`src/rtl/mem_ctrl_pkg.sv`:
```
// Shared constants, state encoding and helpers for the byte-serial
// memory controller.
package mem_ctrl_pkg;

    localparam int DATA_WIDTH = 32;
    localparam logic TRUE = 1'b1;
    localparam logic FALSE = 1'b0;
    localparam logic [DATA_WIDTH-1:0] ZERO_DATA = '0;

    // Address bits [17:16] of the memory-mapped UART window
    localparam logic [1:0] IO_ADDR_MATCH = 2'b11;

    typedef enum logic [1:0] {
        ST_IDLE  = 2'd0,
        ST_READ  = 2'd1,
        ST_WRITE = 2'd2
    } state_t;

    function automatic logic [2:0] byte_count(input logic [2:0] size);
        case (size)
            3'd1:    return 3'd1;
            3'd2:    return 3'd2;
            default: return 3'd4;
        endcase
    endfunction

endpackage

```
`src/rtl/mem_ctrl_if.sv`:
```
// Client, IO and RAM signals of the memory controller; master is the
// client/RAM side, slave is the controller.
interface mem_ctrl_if;
    import mem_ctrl_pkg::*;

    logic                  in_rollback;
    logic                  in_ls_ena;
    logic                  in_ls_iswrite;
    logic [DATA_WIDTH-1:0] in_ls_addr;
    logic [DATA_WIDTH-1:0] in_ls_data;
    logic [2:0]            in_ls_size;
    logic                  out_ls_ready;
    logic [DATA_WIDTH-1:0] out_ls_data;
    logic                  in_if_ena;
    logic [DATA_WIDTH-1:0] in_if_addr;
    logic                  out_if_ready;
    logic [DATA_WIDTH-1:0] out_if_inst;
    logic                  in_io_buffer_full;
    logic [7:0]            in_ram_data;
    logic [DATA_WIDTH-1:0] out_ram_addr;
    logic [7:0]            out_ram_data;
    logic                  out_ram_wr;

    modport master (
        output in_rollback, in_ls_ena, in_ls_iswrite, in_ls_addr,
        output in_ls_data, in_ls_size, in_if_ena, in_if_addr,
        output in_io_buffer_full, in_ram_data,
        input  out_ls_ready, out_ls_data, out_if_ready, out_if_inst,
        input  out_ram_addr, out_ram_data, out_ram_wr
    );

    modport slave (
        input  in_rollback, in_ls_ena, in_ls_iswrite, in_ls_addr,
        input  in_ls_data, in_ls_size, in_if_ena, in_if_addr,
        input  in_io_buffer_full, in_ram_data,
        output out_ls_ready, out_ls_data, out_if_ready, out_if_inst,
        output out_ram_addr, out_ram_data, out_ram_wr
    );

endinterface

```
`src/rtl/mem_req_slot.sv`:
```
// Per-client pending request latch; presents a same-cycle pulse directly
// so an idle controller can start on it without an extra cycle.
module mem_req_slot
    import mem_ctrl_pkg::*;
(
    input  logic                  clk,
    input  logic                  rst,
    input  logic                  set,
    input  logic                  set_wr,
    input  logic [DATA_WIDTH-1:0] set_addr,
    input  logic [DATA_WIDTH-1:0] set_data,
    input  logic [2:0]            set_size,
    input  logic                  take,
    input  logic                  rollback,
    output logic                  valid,
    output logic                  iswrite,
    output logic [DATA_WIDTH-1:0] addr,
    output logic [DATA_WIDTH-1:0] data,
    output logic [2:0]            size
);

    logic                  pend_q;
    logic                  wr_q;
    logic [DATA_WIDTH-1:0] addr_q;
    logic [DATA_WIDTH-1:0] data_q;
    logic [2:0]            size_q;
    logic                  set_ok;
    logic                  keep;

    // Rollback drops reads only; stores always survive
    assign set_ok  = set && !(rollback && !set_wr);
    assign keep    = pend_q && !(rollback && !wr_q);
    assign valid   = set_ok || keep;
    assign iswrite = set_ok ? set_wr   : wr_q;
    assign addr    = set_ok ? set_addr : addr_q;
    assign data    = set_ok ? set_data : data_q;
    assign size    = set_ok ? set_size : size_q;

    always_ff @(posedge clk or posedge rst) begin
        if (rst) begin
            pend_q <= FALSE;
            wr_q   <= FALSE;
            addr_q <= ZERO_DATA;
            data_q <= ZERO_DATA;
            size_q <= 3'd0;
        end else begin
            pend_q <= valid && !take;
            if (set_ok) begin
                wr_q   <= set_wr;
                addr_q <= set_addr;
                data_q <= set_data;
                size_q <= set_size;
            end
        end
    end

endmodule

```
`src/rtl/mem_ctrl.sv`:
```
// Arbitrates fetch and LSQ requests onto an 8-bit synchronous RAM,
// splitting accesses into byte transfers and reassembling reads.
module mem_ctrl
    import mem_ctrl_pkg::*;
(
    input logic       clk,
    input logic       rst,
    mem_ctrl_if.slave bus
);

    state_t                state_q, state_d;
    logic [2:0]            k_q, n_q, kb;
    logic [DATA_WIDTH-1:0] base_q, wdata_q, result_q, merged;
    logic                  owner_ls_q;
    logic                  ls_ready_q, if_ready_q;
    logic [DATA_WIDTH-1:0] ls_data_q, if_inst_q;

    logic                  ls_valid, ls_wr, if_valid, if_wr;
    logic [DATA_WIDTH-1:0] ls_addr, ls_data, if_addr, if_data;
    logic [2:0]            ls_size, if_size;
    logic                  take_ls, take_if, done, ls_stall;
    logic [DATA_WIDTH-1:0] ram_addr;
    logic [7:0]            ram_data;
    logic                  ram_wr;

    mem_req_slot u_ls_slot (
        .clk(clk), .rst(rst),
        .set(bus.in_ls_ena), .set_wr(bus.in_ls_iswrite),
        .set_addr(bus.in_ls_addr), .set_data(bus.in_ls_data),
        .set_size(bus.in_ls_size),
        .take(take_ls), .rollback(bus.in_rollback),
        .valid(ls_valid), .iswrite(ls_wr), .addr(ls_addr),
        .data(ls_data), .size(ls_size)
    );

    mem_req_slot u_if_slot (
        .clk(clk), .rst(rst),
        .set(bus.in_if_ena), .set_wr(FALSE),
        .set_addr(bus.in_if_addr), .set_data(ZERO_DATA),
        .set_size(3'd4),
        .take(take_if), .rollback(bus.in_rollback),
        .valid(if_valid), .iswrite(if_wr), .addr(if_addr),
        .data(if_data), .size(if_size)
    );

    assign ls_stall = ls_valid && ls_wr && bus.in_io_buffer_full
                   && (ls_addr[17:16] == IO_ADDR_MATCH);

    // k_q lags one byte behind in READ; kb is the byte being captured
    assign kb     = k_q - 3'd1;
    assign merged = result_q
                  | (DATA_WIDTH'(bus.in_ram_data) << {kb[1:0], 3'b000});

    always_comb begin
        state_d  = state_q;
        take_ls  = FALSE;
        take_if  = FALSE;
        done     = FALSE;
        ram_addr = ZERO_DATA;
        ram_data = 8'd0;
        ram_wr   = FALSE;
        unique case (state_q)
            ST_IDLE: begin
                if (ls_valid) begin
                    if (!ls_stall) begin
                        take_ls = TRUE;
                        state_d = ls_wr ? ST_WRITE : ST_READ;
                    end
                end else if (if_valid) begin
                    take_if = TRUE;
                    state_d = if_wr ? ST_WRITE : ST_READ;
                end
            end
            ST_READ: begin
                if (k_q < n_q)
                    ram_addr = base_q + DATA_WIDTH'(k_q);
                if (bus.in_rollback) begin
                    state_d = ST_IDLE;
                end else if (k_q == n_q) begin
                    done    = TRUE;
                    state_d = ST_IDLE;
                end
            end
            ST_WRITE: begin
                ram_addr = base_q + DATA_WIDTH'(k_q);
                ram_data = 8'(wdata_q >> {k_q[1:0], 3'b000});
                ram_wr   = TRUE;
                if (k_q == n_q - 3'd1) begin
                    done    = TRUE;
                    state_d = ST_IDLE;
                end
            end
            default: state_d = ST_IDLE;
        endcase
    end

    always_ff @(posedge clk or posedge rst) begin
        if (rst) state_q <= ST_IDLE;
        else     state_q <= state_d;
    end

    always_ff @(posedge clk or posedge rst) begin
        if (rst) begin
            k_q        <= 3'd0;
            n_q        <= 3'd0;
            base_q     <= ZERO_DATA;
            wdata_q    <= ZERO_DATA;
            result_q   <= ZERO_DATA;
            owner_ls_q <= FALSE;
            ls_ready_q <= FALSE;
            if_ready_q <= FALSE;
            ls_data_q  <= ZERO_DATA;
            if_inst_q  <= ZERO_DATA;
        end else begin
            ls_ready_q <= FALSE;
            if_ready_q <= FALSE;
            ls_data_q  <= ZERO_DATA;
            if_inst_q  <= ZERO_DATA;
            if (take_ls || take_if) begin
                base_q     <= take_ls ? ls_addr : if_addr;
                wdata_q    <= take_ls ? ls_data : if_data;
                n_q        <= byte_count(take_ls ? ls_size : if_size);
                owner_ls_q <= take_ls;
                k_q        <= 3'd0;
                result_q   <= ZERO_DATA;
            end else if (state_q == ST_READ) begin
                k_q <= k_q + 3'd1;
                if (k_q != 3'd0) result_q <= merged;
                if (done) begin
                    ls_ready_q <= owner_ls_q;
                    if_ready_q <= !owner_ls_q;
                    if (owner_ls_q) ls_data_q <= merged;
                    else            if_inst_q <= merged;
                end
            end else if (state_q == ST_WRITE) begin
                k_q <= k_q + 3'd1;
                if (done) ls_ready_q <= TRUE;
            end
        end
    end

    assign bus.out_ram_addr = ram_addr;
    assign bus.out_ram_data = ram_data;
    assign bus.out_ram_wr   = ram_wr;
    assign bus.out_ls_ready = ls_ready_q;
    assign bus.out_ls_data  = ls_data_q;
    assign bus.out_if_ready = if_ready_q;
    assign bus.out_if_inst  = if_inst_q;

endmodule

```
`src/flat_wrapper.sv`:
```
// flat-port wrapper written by rule: the top's interface ports become plain ports
module mem_ctrl_flat import mem_ctrl_pkg::*;
  (clk, rst, bus_in_rollback, bus_in_ls_ena, bus_in_ls_iswrite, bus_in_ls_addr, bus_in_ls_data, bus_in_ls_size, bus_in_if_ena, bus_in_if_addr, bus_in_io_buffer_full, bus_in_ram_data, bus_out_ls_ready, bus_out_ls_data, bus_out_if_ready, bus_out_if_inst, bus_out_ram_addr, bus_out_ram_data, bus_out_ram_wr);
  mem_ctrl_if bus_i ();
  input logic clk;
  input logic rst;
  input wire logic [$bits(bus_i.in_rollback)-1:0] bus_in_rollback;
  input wire logic [$bits(bus_i.in_ls_ena)-1:0] bus_in_ls_ena;
  input wire logic [$bits(bus_i.in_ls_iswrite)-1:0] bus_in_ls_iswrite;
  input wire logic [$bits(bus_i.in_ls_addr)-1:0] bus_in_ls_addr;
  input wire logic [$bits(bus_i.in_ls_data)-1:0] bus_in_ls_data;
  input wire logic [$bits(bus_i.in_ls_size)-1:0] bus_in_ls_size;
  input wire logic [$bits(bus_i.in_if_ena)-1:0] bus_in_if_ena;
  input wire logic [$bits(bus_i.in_if_addr)-1:0] bus_in_if_addr;
  input wire logic [$bits(bus_i.in_io_buffer_full)-1:0] bus_in_io_buffer_full;
  input wire logic [$bits(bus_i.in_ram_data)-1:0] bus_in_ram_data;
  output wire logic [$bits(bus_i.out_ls_ready)-1:0] bus_out_ls_ready;
  output wire logic [$bits(bus_i.out_ls_data)-1:0] bus_out_ls_data;
  output wire logic [$bits(bus_i.out_if_ready)-1:0] bus_out_if_ready;
  output wire logic [$bits(bus_i.out_if_inst)-1:0] bus_out_if_inst;
  output wire logic [$bits(bus_i.out_ram_addr)-1:0] bus_out_ram_addr;
  output wire logic [$bits(bus_i.out_ram_data)-1:0] bus_out_ram_data;
  output wire logic [$bits(bus_i.out_ram_wr)-1:0] bus_out_ram_wr;
  assign bus_i.in_rollback = bus_in_rollback;
  assign bus_i.in_ls_ena = bus_in_ls_ena;
  assign bus_i.in_ls_iswrite = bus_in_ls_iswrite;
  assign bus_i.in_ls_addr = bus_in_ls_addr;
  assign bus_i.in_ls_data = bus_in_ls_data;
  assign bus_i.in_ls_size = bus_in_ls_size;
  assign bus_i.in_if_ena = bus_in_if_ena;
  assign bus_i.in_if_addr = bus_in_if_addr;
  assign bus_i.in_io_buffer_full = bus_in_io_buffer_full;
  assign bus_i.in_ram_data = bus_in_ram_data;
  assign bus_out_ls_ready = bus_i.out_ls_ready;
  assign bus_out_ls_data = bus_i.out_ls_data;
  assign bus_out_if_ready = bus_i.out_if_ready;
  assign bus_out_if_inst = bus_i.out_if_inst;
  assign bus_out_ram_addr = bus_i.out_ram_addr;
  assign bus_out_ram_data = bus_i.out_ram_data;
  assign bus_out_ram_wr = bus_i.out_ram_wr;
  mem_ctrl u_core (.clk(clk), .rst(rst), .bus(bus_i));
endmodule
```
`config.mk`:
```
export PLATFORM = asap7
export DESIGN_NAME = mem_ctrl_flat
export DESIGN_NICKNAME = d
export VERILOG_FILES = /design/src/rtl/mem_ctrl_pkg.sv /design/src/rtl/mem_ctrl_if.sv /design/src/rtl/mem_req_slot.sv /design/src/rtl/mem_ctrl.sv /design/src/flat_wrapper.sv
export SDC_FILE = /design/constraint.sdc
export NUM_CORES = 1
export LEC_CHECK = 0
export BUFFER_PORTS_ARGS = -buffer_cell BUFx4_ASAP7_75t_R
export CORE_UTILIZATION = 63
export CORNER = TC
export CTS_CLUSTER_SIZE = 30
export DETAILED_ROUTE_END_ITERATION = 8
export PLACE_DENSITY = 0.88
export RECOVER_POWER = 100
export SLEW_MARGIN = 20
export SYNTH_ARGS = -nofsm -noshare
export SYNTH_HDL_FRONTEND = slang
export SYNTH_SLANG_ARGS = --single-unit
```
`constraint.sdc`:
```
# times in ps, capacitances in fF
create_clock -name clk -period 2160 [get_ports clk]
set_input_delay 108 -clock clk [delete_from_list [all_inputs] [get_ports clk]]
set_output_delay 108 -clock clk [all_outputs]
set_load 1 [all_outputs]
```
## Word level (Yosys, flattened, before mapping)

Cells that the tools add are included.

- Bits of input ports: 114
- Bits in writable memories: 0
- Bits in read-only memories: 0
- Logic and storage cells: 129
- Memories kept: 0
- Flip-flop bits (word level): 309
- Output and inout bits: 107
- Bits in latches: 0

- Eq/ne operators: 11
- Bitwise logic cells: 1
- Div/mod/pow operators: 0
- Add/subtract/negate cells: 4
- Multiply operators: 0
- Multiplexer cells: 57
- $lt $le $gt $ge: 1
- Shifts and indexed selects: 2
- Reductions and logical operators: 32

Operator list:

| operator | count |
|---|---|
| 32-bit two-way mux | 18 |
| 32-bit case mux with 2 select lines | 1 |
| 32-bit by 3-bit adder with 32-bit output | 1 |
| 32-bit bitwise OR | 1 |
| 8-bit by 5-bit left shift with 32-bit output | 1 |
| 32-bit by 5-bit >> shifter with 8-bit output | 1 |
| 1-bit two-way mux | 20 |
| 3-bit two-way mux | 6 |
| 2-bit two-way mux | 8 |
| 1-bit logical AND | 12 |
| 1-bit logical NOT | 10 |
| 8-bit two-way mux | 1 |
| 3-bit == test | 2 |
| 3-bit by 2-bit inequality test with 1-bit output, second input constant | 2 |
| 2-bit case mux with 3 select lines | 1 |
| 3-bit case mux with 2 select lines | 1 |
| 3-bit nonzero test | 2 |
| 2-bit == test, second input constant | 2 |
| 4-bit AND reduction | 1 |
| 2-bit nonzero test | 2 |
| 3-bit by 1-bit adder with 3-bit output, second input constant | 1 |
| 3-bit by 1-bit == test with 1-bit output, second input constant | 1 |
| 3-bit by 2-bit == test with 1-bit output, second input constant | 1 |
| 1-bit logical OR | 3 |
| other kinds (9) | 9 |

## Longest topological paths before layout

Gate-level depths: netlist of run 1.

- Depth in word-level cells: 14
- Mapped depth: 11

## Modules after synthesis

From an unflattened synthesis of run 1, not the netlist that was laid out.

- Cell total of the unflattened synthesis: 1488
- Area, all modules: 221.412 µm²

By module, submodules not included:

| module | sequential area each (µm²) | cells each | area each (µm²) | times used |
|---|---|---|---|---|
| mem_ctrl | 64.823 | 874 | 128.946 | 1 |
| mem_req_slot | 26.157 | 307 | 46.233 | 2 |

## Worst setup path after synthesis of run 1

OpenSTA, ideal clock, no wires.

- Kind: reg2out
- From: reg u_core.k_q[0]
- To: out bus_out_ram_addr[30]
- Cell stages (with the launch flop): 12
- Data required time: 2052.0 ps
- Setup slack: 1733.5 ps
- Arrival time: 318.5 ps
- Path buffers: 2
- Cell sequence: DFFASRHQNx1 BUFx6f BUFx2 NOR2x1 FAx1 MAJx2 NOR2x1 AND2x2 NAND2x1 OR3x1 XNOR2x2 AND2x2

- Longest elaborated chain between the ends: 3

RTL lines:

| item | line | RTL |
|---|---|---|
| start: declaration | mem_ctrl.sv:12 | `logic [2:0] k_q, n_q, kb;` |
| start signal: assignment | mem_ctrl.sv:127 | `k_q <= k_q + 3'd1;` |
| start signal: assignment | mem_ctrl.sv:136 | `k_q <= k_q + 3'd1;` |
| 32-bit by 3-bit adder with 32-bit output or 3-bit less-than comparator (tied branches) | mem_ctrl.sv:76, mem_ctrl.sv:85, mem_ctrl.sv:75 |  |
| 32-bit two-way mux | mem_ctrl.sv:75 | `if (k_q < n_q)` |
| 32-bit case mux with 2 select lines * | mem_ctrl.sv:62 | `unique case (state_q)` |
| end: declaration | flat_wrapper.sv:21 | `output wire logic [$bits(bus_i.out_ram_addr)-1:0] bus_out_ram_addr;` |

Mark *: on every way between the ends. The rest lies on a longest branch, timed or not.

==> results.md, run 1 <==
* Initial drt markers at 404
* Failing checks: capacitance limit, slew limit
* RSZ-0062 raised after global routing: no
* Req. time, crit path at 2280 ps
* Final setup fails at 0
* # clock sinks at 309
* DR pass1 iterations at 4
* Die area at 395 um2
* Distinct cells, synth at 36
* Post-CTS setup buffer count at 0
* Total routed wirelength at 4.02 mm
* Register area share after synthesis at 0.582
* Async set or reset register ratio after synthesis at 1.00
* Die span in y at 19.9 um
* Hold crit path type: in -> reg
* Most numerous cell on the critical path: BUFx2
* CP arrival at 869 ps
* Wire per inst at 2.12 um
* NumNets Final at 1,862
* Grt ovf at 0
* Post-cts resize count at 0
* Post-synth top area cell: DFFASRHQNx1
* Slowest CP cell: BUFx2
* Most used DFF post-synth: DFFASRHQNx1
* Vias in the first global route at 12,440
* WL M4 at 547 um
* Worst slew margin at -0.621
* # diodes at 0
* Layout cell share with drive strength beyond 1 at 0.288
* CTS buffer count at 36
* Clk_skew at 6.58 ps
* Synth top area cells: DFFASRHQNx1 58%, NOR2x1 7.7%, AO21x1 5.7%, AO222x2 5.6%, INVx1 3.7%
* Deepest clock path buffer count at 3
* PortBufs at 220
* Tot GR Track Use at 0.123
* Slew Viols, Final at 336
* Boundary Pins at 221
* Final Hold Vio Count at 0
* Crit-path cells: BUFx4 -> INVx1 -> BUFx10 -> BUFx2 -> BUFx2
* Clock root buffer: BUFx4
* Final GP Congestion at 0.573
* Crit path max fanout at 96
* Finished Core Util at 0.783
* Pwr Total at 0.508 mW
* Outcome: finished, violations left
* Final Cycle Share at 0.347
* Worst-Skew Late Latency at 93 ps
* M3 routed WL at 2.07 mm
* DRT M2 WL at 1.17 mm
* Synthesized area at 201 um2
* Buffers & Inverters on Critical Path at 5
* DRC at 0
* Most frequent cells in the layout: 309 x DFFASRHQNx1, 309 x TIEHIx1, 225 x BUFx4
* Hold_buf cts at 0
* Die X at 19.9 um
* Core Region at 313 um2
* Setup TNS Final at 0 ps
* Worst Slack Setup Final at 1411 ps
* Worst path max stage delay at 206 ps
* First-pass GRT wire length at 6.28 mm
* Antenna Violating Nets Remaining at 0
* Vias at 13,437
* Dpl hpwl at 2.80 mm
* Max Cap Violations at 1
* Yosys reg bits at 309
* # fillers at 1,431
* Initial Util at 0.643
* PwrDens at 2070 nW/um2
* Worst setup path category: in -> async
* Critical Path Sink Type: asynchronous set/reset pin
* Peak supply drop at 0.761 mV
* Worst path top cell family by delay: buffers and inverters
* Top cell type's share of synthesized area at 0.582
* CTS H-tree lvls at 2
* Rows at 65
* Largest net degree at the start of global routing at 183
* Via density at 7.07
* Fmax at 1.33 GHz
* Area of placed instances at 236 um2
* Layout Area Growth over Synthesis at 21.8%
* Startpoint types: primary input
* Clock transition at path regs at 16 ps
* Leakage Power at 166 nW
* Post-Syn Instances at 1,248
* Design Area, Final at 245 um2
* CTS tree: built
* Worst slack at placement at 1591 ps
* Worst-margin pin slew at 519 ps
* Final min period at 749 ps
* Syn. warnings at 1
* Avg Inst Size Synth at 0.161 um2
area by class of cell:
| type | instances | area, um2 | area share |
|---|---|---|---|
| tap | 130 | 3.79 | 0.0155 |
| sequential | 309 | 117 | 0.478 |
| inverter | 172 | 7.54 | 0.0308 |
| multi-input combinational | 687 | 70.3 | 0.287 |
| tie | 309 | 13.5 | 0.0552 |
| clock buffer | 61 | 9.23 | 0.0377 |
| timing repair buffer | 232 | 23.5 | 0.0958 |
stage by stage:
step           hold slack [ps]  instances
6_report                  43.9       1900
5_1_grt                   38.0       1900
4_1_cts                   41.2       1896
3_5_place_dp              52.9       1835
3_3_place_gp              52.5       1835
2_1_floorplan             51.2       1556
flip-flops by register name, summed over array words and instances, names as in the netlist, 2 cells and up:
name                     flops
u_core.base_q               32
u_core.bus.out_if_inst      32
u_core.bus.out_ls_data      32
u_core.k_q                   3
u_core.n_q                   3
u_core.result_q             32
u_core.state_q               2
u_core.u_if_slot.addr_q     32
u_core.u_if_slot.data_q     32
u_core.u_if_slot.size_q      3
u_core.u_ls_slot.addr_q     32
u_core.u_ls_slot.data_q     32
u_core.u_ls_slot.size_q      3
u_core.wdata_q              32
synth_stat cells (18+ instances only):
cell type,number
AND2x2,56
AND3x1,41
AO21x1,132
AO222x2,64
AOI21x1,18
BUFx2,64
DFFASRHQNx1,309
INVx1,171
NAND2x1,38
NOR2x1,176
OA211x2,18
OA21x2,41
OR3x1,30
XNOR2x2,18
layer usage:
metal / GRT usage / up-vias / share of wire
M7: 0 / - / 0
M6: 0 / 0 / 0.00075
M5: 0.0410 / 4 / 0.058
M4: 0.0330 / 194 / 0.14
M3: 0.258 / 1138 / 0.51
M2: 0.273 / 7281 / 0.29
M1: - / 4820 / -
power by group:
group | switching, mW | internal [mW]
Clock | 0.0566 | 0.0798
Sequential | 0.0247 | 0.162
Combinational | 0.0917 | 0.0938
final timing paths:
| kind | cells past startpoint | endpoint | from | slack [ps] |
|---|---|---|---|---|
| worst max-delay path | 5 | u_core.u_if_slot.addr_q[27] | rst | 1411 |
| worst min-delay path | 2 | u_core.u_if_slot.addr_q[13] | bus_in_if_addr[13] | 44 |
| worst max register to register | 6 | u_core.base_q[6] | u_core.u_ls_slot.wr_q | 1672 |
| worst min register to register | 1 | u_core.u_if_slot.size_q[2] | u_core.u_if_slot.size_q[2] | 53 |
| max in group clk | 8 | bus_out_ram_addr[18] | u_core.k_q[1] | 1463 |
| min in group asynchronous | 2 | u_core.result_q[15] | rst | 148 |
worst register-to-register path, delay by kind of cell, from the launching register on:
| kind | cells | stage delay (ps) |
|---|---|---|
| simple gates | 2 | 54 |
| buf+inv | 1 | 131 |
| compound gates | 3 | 215 |
| flops | 1 | 67 |
logic make-up after synthesis:
| group | Yosys count | share of synthesized area |
|---|---|---|
| buf+inv | 251 | 0.0679 |
| compound gates | 294 | 0.168 |
| simple gates | 369 | 0.162 |
| flops | 309 | 0.582 |
| fa+ha+maj | 3 | 0.00232 |
| other cells | 1 | 0.000217 |
| xor+xnor | 21 | 0.0168 |
Note: power is estimated with default switching activity, not from simulation.
==> inputs of run 2 (changes only) <==
- ABC_AREA: unset -> 1
- CORE_UTILIZATION: 63 -> 59
- PLACE_DENSITY: 0.88 -> 0.83
- clock period: 2160 -> 760 ps (I/O delays scaled with it)
==> results.md, run 2 <==
* Final Hold Vio Count at 0 (unchanged)
* Reg power frac at 0.352 (was 0.367)
* Vias at 14,827 (was 13,437)
* DRC at 0 (unchanged)
* # diodes at 0 (unchanged)
* Grt ovf at 0 (unchanged)
* RSZ-0062 raised after global routing: no (unchanged)
* Layout Area Growth over Synthesis at 26.6% (was 21.8%)
* Layout cell share with drive strength beyond 1 at 0.303 (was 0.288)
* Die span in y at 21.0 um (was 19.9 um)
* Setup TNS Final at 0 ps (unchanged)
* Clock transition at path regs at 16 ps (about the same)
* Final Cycle Share at 0.820
* Synth top area cells: DFFASRHQNx1 55%, NOR2x1 8.0%, OAI21x1 4.7%, AO21x1 4.4%, AOI22x1 4.4% (was DFFASRHQNx1 58%, NOR2x1 7.7%, AO21x1 5.7%, AO222x2 5.6%, INVx1 3.7%)
* Design Area, Final at 271 um2 (was 245 um2)
* Clock root buffer: BUFx4 (unchanged)
* Top cells by count, synth: 309 x DFFASRHQNx1, 195 x NOR2x1, 173 x INVx1, 107 x AO21x1, 87 x OAI21x1 (was 309 x DFFASRHQNx1, 176 x NOR2x1, 171 x INVx1, 132 x AO21x1)
* Worst slew margin at -0.713 (was -0.621)
* DR pass1 iterations at 4 (unchanged)
* Post-Syn Instances at 1,351 (was 1,248)
* Req. time, crit path at 874 ps (was 2280 ps)
* First-pass GRT wire length at 7.01 mm (was 6.28 mm)
* Total routed wirelength at 4.38 mm (was 4.02 mm)
* Syn. warnings at 1 (unchanged)
* Antenna Violating Nets Remaining at 0 (unchanged)
* Final min period at 623 ps
* Int Pwr at 0.958 mW (was 0.335 mW)
* Die X at 21.0 um (was 19.9 um)
* Boundary Pins at 221 (unchanged)
* Worst setup path category: in -> async (unchanged)
* Largest net degree at the start of global routing at 136 (was 183)
* Switch share at 0.384 (was 0.340)
* Crit path max fanout at 79 (was 96)
* NumNets Final at 2,154 (was 1,862)
* Tot GR Track Use at 0.122 (was 0.123)
* Top cell type's share of synthesized area at 0.547 (was 0.582)
* Fmax at 1.61 GHz
* Slew Viols, Final at 535 (was 336)
* Outcome: finished, violations left (unchanged)
* Clk_skew at 7.84 ps (was 6.58 ps)
* Via density at 6.72 (was 7.07)
* Worst-Skew Late Latency at 95 ps (was 93 ps)
* Final setup fails at 0 (unchanged)
* Critical Path Sink Type: asynchronous set/reset pin (unchanged)
* Most frequent cell after synthesis: DFFASRHQNx1 (unchanged)
* Die area at 443 um2 (was 395 um2)
* Hold crit path type: in -> reg (unchanged)
* Most frequent cells in the layout: 309 x DFFASRHQNx1, 309 x TIEHIx1, 239 x BUFx2 (was 309 x DFFASRHQNx1, 309 x TIEHIx1, 225 x BUFx4)
* PwrDens at 5740 nW/um2 (was 2070 nW/um2)
* Async set or reset register ratio after synthesis at 1.00 (unchanged)
* Max Cap Violations at 4 (was 1)
* CTS tree: built (unchanged)
* P_sw at 0.597 mW (was 0.173 mW)
* Post-CTS setup buffer count at 0 (unchanged)
* Leakage Power at 185 nW (was 166 nW)
* Avg Inst Size Synth at 0.158 um2 (was 0.161 um2)
* Wire per inst at 1.98 um (was 2.12 um)
* Combinational power share at 0.384 (was 0.365)
* Most used DFF post-synth: DFFASRHQNx1 (unchanged)
* Core Region at 359 um2 (was 313 um2)
* Area of placed instances at 246 um2 (was 236 um2)
* Worst-margin pin slew at 548 ps (was 519 ps)
* Final GP Congestion at 0.572 (was 0.573)
* CP arrival at 737 ps (was 869 ps)
* Yosys reg bits at 309 (unchanged)
* Startpoint types: primary input (unchanged)
* Initial drt markers at 385 (was 404)
* Clk network pwr share at 0.264 (was 0.268)
* Deepest clock path buffer count at 3 (unchanged)
* CTS H-tree lvls at 2 (unchanged)
* Post-synth top area cell: DFFASRHQNx1 (unchanged)
* Peak supply drop at 2.53 mV (was 0.761 mV)
* Initial Util at 0.596 (was 0.643)
* Vias in the first global route at 13,913 (was 12,440)
* Dpl hpwl at 2.97 mm (was 2.80 mm)
* Rows at 70 (was 65)
* Distinct cells, synth at 36 (unchanged)
* CTS buffer count at 37 (was 36)
* Failing checks: capacitance limit, slew limit (unchanged)
* PortBufs at 220 (unchanged)
* Synthesized area at 214 um2 (was 201 um2)
* # clock sinks at 309 (unchanged)
* Register area share after synthesis at 0.547 (was 0.582)
-- run 2: cell types whose count changed in the layout (fill, tap and decap cells not counted), sizes merged, moves of 39 or more --
| cell | change |
|---|---|
| BUF | +221 |
| OA21 | +39 |
| AOI22 | +63 |
| AND2 | -44 |
| OAI21 | +74 |
| AO222 | -64 |
-- run 2: cell families after synthesis --
| kind of cell | count (synthesis) | synth area share |
|---|---|---|
| compound gates | 375 | 0.195 |
| xor+xnor | 6 | 0.00450 |
| fa+ha+maj | 2 | 0.00157 |
| buf+inv | 282 | 0.0811 |
| flops | 309 | 0.547 |
| other cells | 1 | 0.000204 |
| simple gates | 376 | 0.170 |
-- run 2: through the flow --
step                      hold slack [ps]  power (mW)  worst slack [ps]  utilization  cells
after floorplan                      49.5        1.05               302            -   1659
after global placement               57.0        1.12               228        0.684   1924
after detailed placement             56.8        1.12               218        0.684   1924
after CTS                            1.05        1.55               203        0.755   2205
after global routing                 2.37        1.61               117        0.754   2208
final                                6.50        1.56               137        0.754   2208
-- run 2: layout make-up --
type                            instances  area, um2
Multi-Input combinational cell        759       79.3
Clock buffer                           66       9.93
Tap cell                              140       4.08
Fill cell                            1739       88.4
Clock inverter                          2      0.160
Inverter                              175       7.68
Timing Repair Buffer                  448       39.1
Tie cell                              309       13.5
Sequential cell                       309        117
-- run 2: routing by layer --
| metal | GRT usage | vias up | part of all wire | wire [um] |
|---|---|---|---|---|
| M5 | 0.0297 | 0 | 0.038 | 165 |
| M6 | 0 | 0 | 0 | 0 |
| M2 | 0.276 | 8061 | 0.32 | 1400 |
| M7 | 0 | - | 0 | 0 |
| M1 | - | 5447 | - | - |
| M3 | 0.261 | 1123 | 0.52 | 2280 |
| M4 | 0.0290 | 196 | 0.12 | 530 |
-- run 2: power groups by stage --
stage,clock network (mW),logic (mW),registers (mW)
3_3_place_gp,0,0.563,0.552
6_report,0.411,0.597,0.547
5_1_grt,0.430,0.624,0.551
2_1_floorplan,0,0.508,0.538
3_5_place_dp,0,0.571,0.553
4_1_cts,0.413,0.590,0.545
-- run 2: final timing paths --
kind                            slack, ps             startpoint  cells past startpoint                          end
worst max-delay path                  137                    rst                      7  u_core.u_if_slot.addr_q[29]
worst min-delay path                    7      bus_in_ls_size[0]                      5   u_core.u_ls_slot.size_q[0]
worst max register to register        175  u_core.u_ls_slot.wr_q                      8           u_core.wdata_q[31]
worst min register to register         57      u_core.base_q[27]                      1            u_core.base_q[27]
max in group clk                      141          u_core.k_q[2]                     10         bus_out_ram_addr[31]
min in group asynchronous             130                    rst                      5   u_core.bus.out_ls_data[17]
-- run 2: worst max-delay path, stage by stage --
cell and delay [ps]:
BUFx2 15, BUFx2 18, BUFx4 24, BUFx2 18, INVx1 197, BUFx2 190
BUFx2 148
-- run 2: repair_timing --
action,CTS,global route
gates resized for setup,0,0
hold buffers,213,2
hold endpoints to repair,288,5
==> inputs of run 3 (changes only) <==
- clock period: 760 -> 600 ps (I/O delays scaled with it)
==> results.md, run 3 (synthesis gave the netlist of run 2 again) <==
* Die area at 443 um2 (unchanged)
* Worst-Skew Late Latency at 95 ps (about the same)
* CTS buffer count at 37 (unchanged)
* CTS tree: built (unchanged)
* Combinational power share at 0.394 (was 0.384)
* Hold crit path type: in -> reg (unchanged)
* Req. time, crit path at 570 ps (was 874 ps)
* DRT M2 WL at 1.46 mm (was 1.40 mm)
* Hold_buf cts at 269 (was 213)
* Antenna Violating Nets Remaining at 0 (unchanged)
* Boundary Pins at 221 (unchanged)
* Fmax at 1.86 GHz
* Reg power frac at 0.354 (was 0.352)
* Clock root buffer: BUFx4 (unchanged)
* Clock transition at path regs at 15 ps (was 16 ps)
* Layout cell share with drive strength beyond 1 at 0.334 (was 0.303)
* Setup TNS Final at 0 ps (unchanged)
* RSZ-0062 raised after global routing: no (unchanged)
* Layout Area Growth over Synthesis at 29.6% (was 26.6%)
* DR pass1 iterations at 4 (unchanged)
* Max Cap Violations at 2 (was 4)
* M3 routed WL at 2.46 mm (was 2.28 mm)
* Leakage Power at 191 nW (was 185 nW)
* Clk network pwr share at 0.251 (was 0.264)
* Dpl hpwl at 2.94 mm (was 2.97 mm)
* Final setup fails at 0 (unchanged)
* Post-cts resize count at 0 (unchanged)
* Int Pwr at 1.20 mW (was 0.958 mW)
* WL M4 at 550 um (was 530 um)
* Wire per inst at 2.01 um (was 1.98 um)
* Commonest non-fill, non-tap cell in the layout: BUFx2
* Critical Path Sink Type: primary output (was asynchronous set/reset pin)
* Rows at 70 (unchanged)
* Die span in y at 21.0 um (unchanged)
* Tot GR Track Use at 0.124 (was 0.122)
* Worst slack at placement at 174 ps (was 218 ps)
* Vias at 15,329 (was 14,827)
* Worst Setup EP: bus_out_ram_addr[29] (was u_core.u_if_slot.addr_q[29])
* Final Hold Vio Count at 0 (unchanged)
* Post-CTS setup buffer count at 0 (unchanged)
* Startpoint types: register (was primary input)
* Initial Util at 0.596 (unchanged)
* PwrDens at 7070 nW/um2 (was 5740 nW/um2)
* Via density at 6.66 (was 6.72)
* First-pass GRT wire length at 7.14 mm (was 7.01 mm)
* CTS H-tree lvls at 2 (unchanged)
* Vias in the first global route at 14,291 (was 13,913)
* Core Region at 359 um2 (unchanged)
* Worst Setup SP: u_core.k_q[0] (was rst)
* PortBufs at 220 (unchanged)
* DRC at 0 (unchanged)
* P_sw at 0.761 mW (was 0.597 mW)
* # fillers at 1,644 (was 1,739)
* # diodes at 0 (unchanged)
* Most frequent cells in the layout: 336 x BUFx2, 309 x DFFASRHQNx1, 309 x TIEHIx1 (was 309 x DFFASRHQNx1, 309 x TIEHIx1, 239 x BUFx2)
* Reg2Reg Depth at 10 (was 8)
* Grt ovf at 0 (unchanged)
* CP arrival at 506 ps (was 737 ps)
* Crit Reg-Reg Endpoint: u_core.base_q[1] (was u_core.wdata_q[31])
* Outcome: finished, violations left (unchanged)
* NumNets Final at 2,251 (was 2,154)
* # clock sinks at 309 (unchanged)
* Worst Slack Setup Final at 63.7 ps (was 137 ps)
* Peak supply drop at 4.04 mV (was 2.53 mV)
* Final GP Congestion at 0.569 (was 0.572)
* Worst-margin pin slew at 523 ps (was 548 ps)
* Final Cycle Share at 0.894
* Die X at 21.0 um (unchanged)
* Reg2Reg Setup Slack at 64 ps (was 175 ps)
* Failing checks: capacitance limit, slew limit (unchanged)
* Hold_ws at 5.26 ps (was 6.50 ps)
* Slew Viols, Final at 510 (was 535)
* Total routed wirelength at 4.62 mm (was 4.38 mm)
* Initial drt markers at 358 (was 385)
* Largest net degree at the start of global routing at 135 (was 136)
* Crit path max fanout at 8 (was 79)
* Switch share at 0.388 (was 0.384)
* Final min period at 536 ps
* Deepest clock path buffer count at 3 (unchanged)
* Reg2reg start: u_core.u_ls_slot.wr_q (unchanged)
* Worst setup path category: reg -> out (was in -> async)
* Worst slew margin at -0.634 (was -0.713)
* Clk_skew at 7.64 ps (was 7.84 ps)
## run 3: changes by cell type in the layout (fill, tap and decap cells not counted)
cell,before,now
AO21x1,108,107
NOR2x1,197,196
BUFx8,41,43
NOR2x2,1,2
INVx4,1,0
BUFx10,6,1
BUFx2,239,336
BUFx3,3,2
AO21x2,0,1
BUFx6f,0,1
## run 3: how the worst min path moves through the flow
stage / start / endpoint / cells after the start
final: bus_in_rollback / u_core.u_if_slot.pend_q / 4
after global routing: bus_in_ls_data[12] / u_core.u_ls_slot.data_q[12] / 4
after CTS: bus_in_ls_data[26] / u_core.u_ls_slot.data_q[26] / 4
after global placement: u_core.base_q[28] / u_core.base_q[28] / 1
after floorplan: bus_in_ls_size[2] / u_core.u_ls_slot.size_q[2] / 1
after detailed placement: u_core.base_q[27] / u_core.base_q[27] / 1
## run 3: metal layers
metal	up-vias	GRT usage	part of all wire
M2	8352	0.282	0.32
M3	1161	0.266	0.53
M7	-	0	0
M1	5637	-	-
M5	0	0.0258	0.032
M6	0	0	0
M4	179	0.0318	0.12
## run 3: cell type report
type	instances	area [um2]	area share
Clock inverter	1	0.0729	0.000263
Timing Repair Buffer	545	46.2	0.167
Multi-Input combinational cell	759	79.3	0.286
Clock buffer	63	9.26	0.0334
Sequential cell	309	117	0.422
Tap cell	140	4.08	0.0147
Tie cell	309	13.5	0.0487
Inverter	175	7.68	0.0277
## run 3: power groups by stage
| stage | combinational [mW] | sequential, mW | clock, mW |
|---|---|---|---|
| after floorplan | 0.644 | 0.682 | 0 |
| after global placement | 0.716 | 0.700 | 0 |
| after detailed placement | 0.724 | 0.702 | 0 |
| after CTS | 0.761 | 0.693 | 0.495 |
| after global routing | 0.809 | 0.700 | 0.515 |
| final | 0.774 | 0.695 | 0.493 |
## run 3: stage by stage
stage                     area [um2]  total power, mW  utilization  instances
after floorplan                  228             1.33            -       1659
after CTS                        275             1.95        0.765       2257
after detailed placement         246             1.43        0.685       1924
after global placement           246             1.42        0.685       1924
after global routing             277             2.02        0.772       2301
final                            277             1.96        0.772       2301
## run 3: worst max-delay path: stages, from the launching register on
cell and delay (ps):
DFFASRHQNx1 94, NOR2x2 29, INVx1 17, OA21x2 24
OAI21x1 14, NAND2x1 45, NOR2x2 28, NAND2x1 44
NOR3x1 30, INVx1 21, NAND2x1 13, AOI21x1 19
BUFx4 27
